[config.mk]
export PLATFORM = ihp-sg13g2
export DESIGN_NAME = bcd2_seg7_scan
export DESIGN_NICKNAME = d
export VERILOG_FILES = /design/src/rtl/bcd2_seg7_scan.sv
export SDC_FILE = /design/constraint.sdc
export NUM_CORES = 1
export LEC_CHECK = 0
export BUFFER_PORTS_ARGS = -buffer_cell sg13g2_buf_4
export CORE_ASPECT_RATIO = 1.5
export CORE_UTILIZATION = 50
export CTS_CLUSTER_SIZE = 8
export DETAILED_ROUTE_END_ITERATION = 8
export PLACE_DENSITY_LB_ADDON = 0.1
export RECOVER_POWER = 50
export SKIP_LAST_GASP = 1
export SYNTH_ARGS = -nofsm -noshare
export SYNTH_HDL_FRONTEND = slang
export SYNTH_SLANG_ARGS = --single-unit
export TNS_END_PERCENT = 10
[constraint.sdc]
create_clock -name clk -period 1.67 [get_ports clk]
set_input_delay 0.167 -clock clk [delete_from_list [all_inputs] [get_ports clk]]
set_output_delay 0.167 -clock clk [all_outputs]
set_load 0.01 [all_outputs]
[src/rtl/bcd2_seg7_scan.sv]
// -----------------------------------------------------------------------------
// bcd2_seg7_scan
//   Two-digit common-anode multiplexed 7-segment driver for a 0..99 BCD count.
//   The display scans BLANK_T -> SHOW_T -> BLANK_U -> SHOW_U. All anodes are
//   dark during each BLANK_* phase, which removes ghosting at digit switches.
//   Both digits are captured together once per frame, on entry to SHOW_T, so
//   the tens and units digits on the display always belong to the same count.
//
//   Optional feature macro: LEADING_ZERO_BLANK_EN
//     defined     : a tens digit of 0 is left dark during SHOW_T (timing unchanged)
//     not defined : the tens digit is always driven, so 0 shows as '0'
//
//   All outputs are flops. They are loaded from the next-state view of the
//   FSM, so they change on the same edge as the state they belong to.
// -----------------------------------------------------------------------------
module bcd2_seg7_scan #(
    parameter int REFRESH_DIV  = 50000,
    parameter int BLANK_CYCLES = 500
) (
    input  logic       clk,
    input  logic       reset,
    input  logic [3:0] dig_tens,
    input  logic [3:0] dig_units,
    output logic [6:0] seg,
    output logic [1:0] an,
    output logic       frame_tick
);

    // Counter must reach the larger of the two phase lengths minus one.
    localparam int MAX_LIM = (REFRESH_DIV > BLANK_CYCLES) ? REFRESH_DIV : BLANK_CYCLES;
    localparam int CNT_W   = $clog2(MAX_LIM + 1);

    localparam logic [CNT_W-1:0] SHOW_LAST  = CNT_W'(REFRESH_DIV - 1);
    localparam logic [CNT_W-1:0] BLANK_LAST = CNT_W'(BLANK_CYCLES - 1);
    localparam logic [CNT_W-1:0] CNT_ZERO   = CNT_W'(0);
    localparam logic [CNT_W-1:0] CNT_ONE    = CNT_W'(1);

    localparam logic [6:0] SEG_DARK = 7'h7F;
    localparam logic [6:0] SEG_DASH = 7'b0111111;
    localparam logic [1:0] AN_OFF   = 2'b11;
    localparam logic [1:0] AN_TENS  = 2'b01;
    localparam logic [1:0] AN_UNITS = 2'b10;

    typedef enum logic [1:0] {
        ST_BLANK_T = 2'd0,
        ST_SHOW_T  = 2'd1,
        ST_BLANK_U = 2'd2,
        ST_SHOW_U  = 2'd3
    } state_t;

    state_t           state_r;
    state_t           state_nxt_s;
    logic [CNT_W-1:0] cnt_r;
    logic [CNT_W-1:0] cnt_nxt_s;
    logic [CNT_W-1:0] last_s;
    logic [3:0]       tens_r;
    logic [3:0]       units_r;
    logic [3:0]       tens_nxt_s;
    logic [3:0]       units_nxt_s;
    logic             snapshot_s;
    logic [6:0]       seg_nxt_s;
    logic [1:0]       an_nxt_s;
    logic             tick_nxt_s;

    // BCD digit to active-low {g,f,e,d,c,b,a}; non-BCD codes show a dash.
    function automatic logic [6:0] enc7(input logic [3:0] d);
        logic [6:0] s;
        case (d)
            4'd0:    s = 7'b1000000;
            4'd1:    s = 7'b1111001;
            4'd2:    s = 7'b0100100;
            4'd3:    s = 7'b0110000;
            4'd4:    s = 7'b0011001;
            4'd5:    s = 7'b0010010;
            4'd6:    s = 7'b0000010;
            4'd7:    s = 7'b1111000;
            4'd8:    s = 7'b0000000;
            4'd9:    s = 7'b0010000;
            default: s = SEG_DASH;
        endcase
        return s;
    endfunction

    // State, phase counter and digit snapshot registers.
    always_ff @(posedge clk or negedge reset) begin
        if (!reset) begin
            state_r <= ST_BLANK_T;
            cnt_r   <= CNT_ZERO;
            tens_r  <= 4'd0;
            units_r <= 4'd0;
        end else begin
            state_r <= state_nxt_s;
            cnt_r   <= cnt_nxt_s;
            tens_r  <= tens_nxt_s;
            units_r <= units_nxt_s;
        end
    end

    // Next-state: advance the phase when the counter reaches its last value.
    always_comb begin
        state_nxt_s = state_r;
        cnt_nxt_s   = cnt_r;
        last_s      = BLANK_LAST;
        case (state_r)
            ST_SHOW_T: last_s = SHOW_LAST;
            ST_SHOW_U: last_s = SHOW_LAST;
            default:   last_s = BLANK_LAST;
        endcase

        if (cnt_r == last_s) begin
            cnt_nxt_s = CNT_ZERO;
            case (state_r)
                ST_BLANK_T: state_nxt_s = ST_SHOW_T;
                ST_SHOW_T:  state_nxt_s = ST_BLANK_U;
                ST_BLANK_U: state_nxt_s = ST_SHOW_U;
                ST_SHOW_U:  state_nxt_s = ST_BLANK_T;
                default:    state_nxt_s = ST_BLANK_T;
            endcase
        end else begin
            cnt_nxt_s   = cnt_r + CNT_ONE;
            state_nxt_s = state_r;
        end
    end

    // Snapshot both digits together on the BLANK_T -> SHOW_T transition only.
    always_comb begin
        snapshot_s = (state_r == ST_BLANK_T) && (cnt_r == BLANK_LAST);
        if (snapshot_s) begin
            tens_nxt_s  = dig_tens;
            units_nxt_s = dig_units;
        end else begin
            tens_nxt_s  = tens_r;
            units_nxt_s = units_r;
        end
    end

    // Output decode from the upcoming state so registered outputs track it.
    always_comb begin
        seg_nxt_s  = SEG_DARK;
        an_nxt_s   = AN_OFF;
        tick_nxt_s = 1'b0;
        case (state_nxt_s)
            ST_SHOW_T: begin
                tick_nxt_s = snapshot_s;
`ifdef LEADING_ZERO_BLANK_EN
                if (tens_nxt_s == 4'd0) begin
                    an_nxt_s  = AN_OFF;
                    seg_nxt_s = SEG_DARK;
                end else begin
                    an_nxt_s  = AN_TENS;
                    seg_nxt_s = enc7(tens_nxt_s);
                end
`else
                an_nxt_s  = AN_TENS;
                seg_nxt_s = enc7(tens_nxt_s);
`endif
            end
            ST_SHOW_U: begin
                tick_nxt_s = 1'b0;
                an_nxt_s   = AN_UNITS;
                seg_nxt_s  = enc7(units_nxt_s);
            end
            default: begin
                tick_nxt_s = 1'b0;
                an_nxt_s   = AN_OFF;
                seg_nxt_s  = SEG_DARK;
            end
        endcase
    end

    // Output registers; reset leaves the display dark.
    always_ff @(posedge clk or negedge reset) begin
        if (!reset) begin
            seg        <= SEG_DARK;
            an         <= AN_OFF;
            frame_tick <= 1'b0;
        end else begin
            seg        <= seg_nxt_s;
            an         <= an_nxt_s;
            frame_tick <= tick_nxt_s;
        end
    end

endmodule

==> impl_metrics.toml, run 1 <==
[drt]
num_vias = 1684
drc = 0
dr.pass1.iters = 4
routed_wl_um = 6020
viasPerCell = 5.97
wl_per_cell_um = 21.4
drt_iter0_markers = 138
ant_nets = 0

[critical_path]
required_ns = 1.75
cp-end-kind = "flop"
reg2reg_depth = 6
path_class = "reg2reg"
critPathLaunchType = "flop"
path_max_fanout = 5
cp.arrival_ns = 1.48

[synth]
ys_types = 33
synth-xor-area-share_pct = 6.59
synthMuxAreaShare_pct = 4.99
synth_top_area_share_pct = 47.1
yosysTopAreaCell = "dfrbpq_1"
synth_area_per_cell_sq_um = 15.7
synth_area_leaders = "dfrbpq_1 (47%), o21ai_1 (7.3%), nor2_1 (4.3%), xnor2_1 (4.3%), nand2_1 (3.9%)"
yosys_warnings = 1
synth.yosys.seq_area_share_pct = 47.1
synthSimpleGateAreaFrac_pct = 21.2
synth-seq-cells = 36
syn-num-nets = 249
synth_compound_area_share_pct = 12.7
synth_comb_area_leader = "simple AND/OR/NAND/NOR gates"
syn_inst = 239
netlist_area_sq_um = 3740

[placed_design]
gp_congestion = 0.471
post-place-ws_ns = 0.285
post-dp-hpwl_um = 4800
numPortBuffers = 19
place_area_sq_um = 4060

[grt]
grt_pass1_wl_um = 10200
grt_max_degree = 9
grt_pass1_vias = 1680
grt.overflow.total = 0
antenna_found_initial = 0
grt_util_all_layers_pct = 6.39

[sta]
fin_crit_ns = 1.40
slew_headroom_pct = 85.6
finClkSkew_ns = 0.00738
drv_fanout = 0
max_freq_mhz = 715
hold_viol_final = 0
fin_crit_sh_pct = 83.7
setup_ws_ns = 0.272
rsz0062_at_grt = "false"
hold_ws_ns = 0.0970
tightest_slew_ns = 0.362
fin_setup_tns_ns = 0
drv_slew = 0
finalSetupViolations = 0

[power]
finalPower_uw = 1570
p_seq_share_pct = 72.2
comb_power_share_pct = 2.6
power.density_nw_per_um2 = 375
switching_share_pct = 13.7
internal-power_uw = 1360
ir_worst_vdd_uv = 4930
p_sw_uw = 216
p_clk_share_pct = 25.2
p_leak_uw = 0.201

[clock_tree]
insertion_delay_ns = 0.23
cts_setup_buffers = 0
root_buffer = "buf_4"
cts_buffers = 9
cts_hold_buf = 0
htreeDepth = 3
post_cts_resized = 0
cts.clk_slew.worst_paths_ns = 0.04
clk_path_buf_depth = 2
cts_tree = "done"
cts_num_sinks = 36

[finish]
final_layout_size_suffix_gt1_share_pct = 12.1
regArea_sq_um = 1760
fin_nets = 290
postLayoutCellArea_sq_um = 4200
multiInputGateArea_sq_um = 1700
n_fill_cell = 405
insertedDiodeCount = 0
final_cell_mix = "dfrbpq_1 (36), inv_1 (30), o21ai_1 (30)"
layout_commonest_cell = "dfrbpq_1"
syn_to_final_growth_pct = 12.2

[flow_run]
drv_cap = 0

[run_status]
status = "complete, no violations"

[floorplanning]
die_area_sq_um = 14900
coreArea_sq_um = 7150
nWellTaps = 0
start_util_pct = 52.3
ios = 20
num_rows = 27
die_w_um = 106
die_y_um = 141

[worst_hold_path]
worstHoldPathType = "in2reg"
whs_path_depth = 3
==> power groups by stage <==
stage | sequential [uW] | combinational (uW) | clock, uW
global route | 1140 | 47.2 | 445
finish | 1140 | 41.6 | 396
floorplan | 1150 | 14.0 | 0
global placement | 1150 | 42.8 | 0
detailed placement | 1150 | 43.3 | 0
CTS | 1140 | 43.5 | 410
==> worst max-delay path, stage by stage (launching register included) <==
cell and delay, ns:
dfrbpq_1 0.21, and2_1 0.16, nand4_1 0.17, buf_1 0.16
nor3_2 0.22, mux2_1 0.22, a221oi_1 0.12
==> cells in the mapped netlist <==
cell and n:
a22oi_1 2, nand3_1 5, buf_4 1, nor2_1 22, nor4_1 7, buf_1 6, mux2_1 7, and4_1 2
nand2b_1 2, nand2_1 20, buf_8 2, mux2_2 3, o21ai_1 30, inv_1 26, or2_1 3, and2_1 3
a21oi_2 1, xnor2_1 11, xor2_1 6, a221oi_1 2, nand3b_1 2, nor3_2 1, nor2b_2 1, buf_2 3
nor2b_1 5, nand4_1 8, a21oi_1 14, and2_2 1, nor4_2 1, dfrbpq_1 36, nor2_2 1, a21o_1 1
nor3_1 4
==> cells by family after synthesis <==
kind of cell,count (synthesis)
AND/OR/NAND/NOR,88
multiplexers,10
buffers and inverters,38
XOR/XNOR,17
AO/OA/AOI/OAI,50
flip-flops,36
==> sequential cells by signal, indices dropped and copies added (netlist names) <==
signal and count:
tens_r 4, units_r 4, cnt_r 16, an 2, state_r 2, frame_tick 1
seg 7
==> stage by stage <==
| stage | instances | util (%) |
|---|---|---|
| after floorplan | 239 | - |
| after global placement | 269 | 56.7 |
| after detailed placement | 269 | 56.7 |
| after CTS | 282 | 58.8 |
| after global routing | 282 | 58.7 |
| final | 282 | 58.7 |
==> layer usage <==
layer | track usage, % | wire, um | share of wire, %
Metal2 | 18.4 | 3680 | 61
Metal3 | 8.35 | 2120 | 35
Metal5 | 0 | 0 | 0
Metal4 | 0 | 228 | 3.8
==> final cells by class <==
type	instances	share of cell area (%)
multi-input combinational	165	40.6
clock buffer	9	3.11
inverter	26	3.37
sequential	36	42.0
timing repair buffer	42	10.4
clock inverter	4	0.519
==> worst paths after layout <==
check / from / endpoint / slack (ns)
hold reg to reg: cnt_r[0] / cnt_r[0] / 0.29
max in group asynchronous: reset / cnt_r[11] / 0.95
setup reg to reg: cnt_r[0] / seg[0] / 0.27
min in group asynchronous: reset / frame_tick / 0.27
hold / removal: dig_units[2] / units_r[2] / 0.1
setup / recovery: cnt_r[0] / seg[0] / 0.27
(Power assumes the default switching activity.)
==> run 2, diff against run 1 <==
Clock period 1.67 ns to 1.4 ns, I/O delays scaled along.
==> run 2 against run 1 <==
Die area did not move. Clock skew fell by 0.0034 ns. Largest power group unchanged. Clock power rose by 21%. Combinational power rose by 18%.
==> impl_metrics.toml, run 2 (same netlist as run 1, synthesis figures left out) <==
[floorplanning]
coreArea_sq_um = 7150
start_util_pct = 52.3
die_w_um = 106
nWellTaps = 0
die_y_um = 141
die_area_sq_um = 14900
num_rows = 27
ios = 20

[drt]
drc = 0
wl_per_cell_um = 22.0
ant_nets = 0
num_vias = 1744
routed_wl_um = 6360
drt_iter0_markers = 110
viasPerCell = 6.03
dr.pass1.iters = 4

[critical_path]
cp-end-kind = "flop"
path_class = "reg2reg"
required_ns = 1.51
critPathLaunchType = "flop"
cp.arrival_ns = 1.40
path_max_fanout = 8

[worst_hold_path]
worstHoldPathType = "in2reg"

[sta]
rsz0062_at_grt = "true"
setup_ws_ns = 0.106
finClkSkew_ns = 0.00397
fin_crit_sh_pct = 92.4
slew_headroom_pct = 90.8
tightest_slew_ns = 0.231
fin_setup_tns_ns = 0
finalSetupViolations = 0
hold_ws_ns = 0.0767
max_freq_mhz = 773
drv_fanout = 0
fin_crit_ns = 1.29
drv_slew = 0
hold_viol_final = 0

[clock_tree]
root_buffer = "buf_4"
cts_hold_buf = 0
cts_num_sinks = 36
cts_buffers = 9
htreeDepth = 3
insertion_delay_ns = 0.22
clk_path_buf_depth = 2
cts_tree = "done"
cts.clk_slew.worst_paths_ns = 0.04

[grt]
top_usage_layer = "Metal2"
grt_pass1_wl_um = 10600
grt_pass1_vias = 1741
metal4_usage_pct = 0.194
antenna_found_initial = 0
use_metal3_pct = 8.55
grt.overflow.total = 0
metal2_usage_pct = 19.2
grt_max_degree = 9
grt_util_all_layers_pct = 6.67

[power]
p_seq_share_pct = 72.0
switching_share_pct = 14.0
internal-power_uw = 1620
comb_power_share_pct = 2.6
p_sw_uw = 264
finalPower_uw = 1880
p_leak_uw = 0.196
p_clk_share_pct = 25.4
power.density_nw_per_um2 = 441
ir_worst_vdd_uv = 3820

[finish]
n_fill_cell = 403
layout_commonest_cell = "dfrbpq_1"
largest_reg_flops = 16
final_cell_mix = "dfrbpq_1 (36), inv_1 (30), o21ai_1 (30)"
final_layout_size_suffix_gt1_share_pct = 14.2
top_regs = "cnt_r x16, seg x7"
insertedDiodeCount = 0
syn_to_final_growth_pct = 14.2
fin_nets = 297
top_register = "cnt_r"
fin_cells = 289

[placed_design]
post-place-ws_ns = 0.0307
gp_congestion = 0.463
dpl.cell_count = 274
numPortBuffers = 19
post-dp-hpwl_um = 5020

[flow_run]
drv_cap = 0

[run_status]
status = "complete, no violations"
[run 2: cell types whose count changed in the layout (fill, tap and decap cells not counted)]
cell	change
buf_2	+4
buf_1	+2
and2_1	-1
and2_2	+1
buf_4	+1
buf_8	+1
dlygate4sd2_1	-1
[run 2: critical path, cell delays in order (launching register included)]
cell and delay, ns:
dfrbpq_1 0.21, nor2_1 0.08, nand4_1 0.11, buf_1 0.16, nor4_2 0.18, buf_8 0.13
buf_2 0.12, mux2_2 0.19
[run 2: power by group through the flow]
stage	logic, uW	registers, uW	clock network (uW)
floorplan	16.7	1370	0
global placement	50.9	1370	0
detailed placement	51.5	1370	0
CTS	51.5	1360	493
global route	55.9	1350	544
finish	49.1	1360	479
[run 2: per-stage QoR]
stage               util [%]  instance area (sq um)
floorplan                  -                   3740
global placement        57.5                   4110
detailed placement      57.5                   4110
CTS                     59.6                   4260
global route            59.8                   4270
finish                  59.8                   4270
[run 2: worst paths after layout]
| kind | cells past startpoint | slack, ns | start | end |
|---|---|---|---|---|
| worst max-delay path | 7 | 0.11 | cnt_r[2] | units_r[0] |
| worst min register to register | 1 | 0.29 | cnt_r[13] | cnt_r[13] |
| worst max register to register | 7 | 0.11 | cnt_r[2] | units_r[0] |
| max in group asynchronous | 3 | 0.68 | reset | cnt_r[2] |
| min in group asynchronous | 1 | 0.21 | reset | units_r[2] |
| worst min-delay path | 3 | 0.08 | dig_units[3] | units_r[3] |
[run 2: repair_timing]
| action | in CTS | in global routing |
|---|---|---|
| endpoints found under the setup margin | 0 | 11 |
| resized for setup | 0 | 2 |
| setup buffers | 0 | 2 |
[run 2: per-layer routing]
metal	routed length [um]	part of all wire, %
Metal5	12	0.19
Metal4	235	3.7
Metal3	2240	35
Metal2	3880	61
[run 2: cell type report]
type	count	area, sq um	share of cell area, %
inverters	26	142	3.31
clock buffers	9	131	3.06
repair buffers	49	512	12.0
multi-input cells	165	1710	39.9
flip-flops and latches	36	1760	41.3
clock inverters	4	21.8	0.509
==> run 3, diff against run 2 <==
Settings changed: CELL_PAD_IN_SITES_DETAIL_PLACEMENT set to 0, CELL_PAD_IN_SITES_GLOBAL_PLACEMENT set to 1, CORE_UTILIZATION 50 to 47.
==> run 3 against run 2 <==
Count of clock-buffer cells in the layout unchanged. Highest routed layer is now Metal4. Combinational power about the same. First-iteration DRC count down 22%. Largest power group unchanged. Setup slack improved by 0.014 ns.
==> impl_metrics.toml, run 3 (same netlist as run 1, synthesis figures left out) <==
[floorplanning]
die_y_um = 144
start_util_pct = 48.8
coreArea_sq_um = 7670
die_w_um = 108
die_area_sq_um = 15600
num_rows = 28
ios = 20
nWellTaps = 0

[critical_path]
critical_path.top_delay_family = "simple AND/OR/NAND/NOR gates"
cp.arrival_ns = 1.37
path_max_fanout = 5
required_ns = 1.49
crit_cells = 6
cpMaxStageDelayCell = "dfrbpq_1"
reg2reg_depth = 6
slowest_delay_ns = 0.22
path_class = "reg2reg"
cp-end-kind = "flop"
path_cells = "and2_2, nand4_1, buf_1, nor3_2, mux2_1, a221oi_1"
critPathBufInv = 1
critPathLaunchType = "flop"

[drt]
wl_metal2_um = 3890
viasPerCell = 5.96
route.metal3.wl_um = 2370
top_layer = "Metal4"
routed_wl_um = 6520
ant_nets = 0
dr.pass1.iters = 4
wl_per_cell_um = 22.5
drt_iter0_markers = 86
num_vias = 1728
drc = 0
metal4_length_um = 252

[sta]
tightest_slew_ns = 0.224
fin_crit_ns = 1.28
finalSetupViolations = 0
slew_headroom_pct = 91.1
setup_ws_ns = 0.120
finClkSkew_ns = 0.00730
max_freq_mhz = 781
drv_fanout = 0
drv_slew = 0
hold_viol_final = 0
rsz0062_at_grt = "true"
fin_crit_sh_pct = 91.4

[power]
p_sw_uw = 271
p_clk_share_pct = 25.7
p_leak_uw = 0.227
finalPower_uw = 1890
ir_worst_vdd_uv = 6570
switching_share_pct = 14.3
comb_power_share_pct = 2.6
p_seq_share_pct = 71.7
internal-power_uw = 1620
power.density_nw_per_um2 = 440

[finish]
top_register = "cnt_r"
syn_to_final_growth_pct = 14.7
insertedDiodeCount = 0
final_layout_size_suffix_gt1_share_pct = 13.4
top_regs = "cnt_r x16, seg x7"
largest_reg_flops = 16
finalCoreUtilization_pct = 56.0
fin_nets = 298
layout_commonest_cell = "dfrbpq_1"
final_cell_mix = "dfrbpq_1 (36), inv_1 (30), o21ai_1 (30)"

[grt]
grt_pass1_vias = 1694
grt_pass1_wl_um = 10500
grt_max_degree = 9
antenna_found_initial = 0
grt_util_all_layers_pct = 6.30
grt.overflow.total = 0

[clock_tree]
cts_hold_buf = 0
cts_setup_buffers = 0
htreeDepth = 3
root_buffer = "buf_4"
cts_buffers = 9
clk_path_buf_depth = 2
cts_num_sinks = 36
cts_tree = "done"
cts.clk_slew.worst_paths_ns = 0.04
insertion_delay_ns = 0.23

[placed_design]
post-dp-hpwl_um = 5080
post-place-ws_ns = 0.135
numPortBuffers = 19
gp_congestion = 0.448

[worst_hold_path]
whs_path_depth = 3
worstHoldPathType = "in2reg"

[run_status]
status = "complete, no violations"

[flow_run]
drv_cap = 0
run 3: changes by cell type in the layout (fill, tap and decap cells not counted), sizes merged:
cell	before	now
buf	57	58
run 3: through the flow:
stage / cell area (sq um) / setup TNS (ns) / hold slack [ns] / instances
2_1_floorplan: 3740 / 0 / 0.236 / 239
3_3_place_gp: 4140 / 0 / 0.268 / 277
4_1_cts: 4290 / 0 / 0.0513 / 290
6_report: 4290 / 0 / 0.0664 / 290
5_1_grt: 4290 / -0.00457 / 0.0430 / 290
3_5_place_dp: 4140 / 0 / 0.279 / 277
run 3: layout make-up:
class / count / area, sq um
fill: 451 / 3380
clock inverter: 4 / 21.8
multi-input combinational: 165 / 1720
clock buffer: 9 / 131
sequential: 36 / 1760
timing repair buffer: 50 / 519
inverter: 26 / 142
run 3: timing repair:
item	CTS	global route
resized for setup	0	1
hold endpoints to repair	0	0
setup endpoints to repair	0	4
run 3: power groups by stage:
| stage | Sequential, uW | Combinational (uW) | Clock, uW |
|---|---|---|---|
| floorplan | 1370 | 16.7 | 0 |
| global placement | 1370 | 50.8 | 0 |
| detailed placement | 1370 | 51.0 | 0 |
| CTS | 1360 | 51.1 | 502 |
| global route | 1350 | 54.7 | 549 |
| finish | 1360 | 49.4 | 486 |
run 3: path summary, 6_finish.rpt:
path	startpoint	endpoint	slack, ns
worst max-delay path	cnt_r[0]	seg[0]	0.12
worst min register to register	cnt_r[0]	cnt_r[0]	0.29
worst max register to register	cnt_r[0]	seg[0]	0.12
min in group asynchronous	reset	seg[0]	0.26
max in group asynchronous	reset	cnt_r[1]	0.86
worst min-delay path	dig_units[1]	units_r[1]	0.07
run 3: layer usage:
metal / global-route usage (%) / up-vias
Metal1: - / 940
Metal2: 17.8 / 756
Metal3: 8.23 / 32
Metal4: 0 / 0
Metal5: 0 / -
run 3: tightest hold or removal path, stage by stage:
cell and delay [ns]:
buf_4 0.06, nand2_1 0.03, o21ai_1 0.04
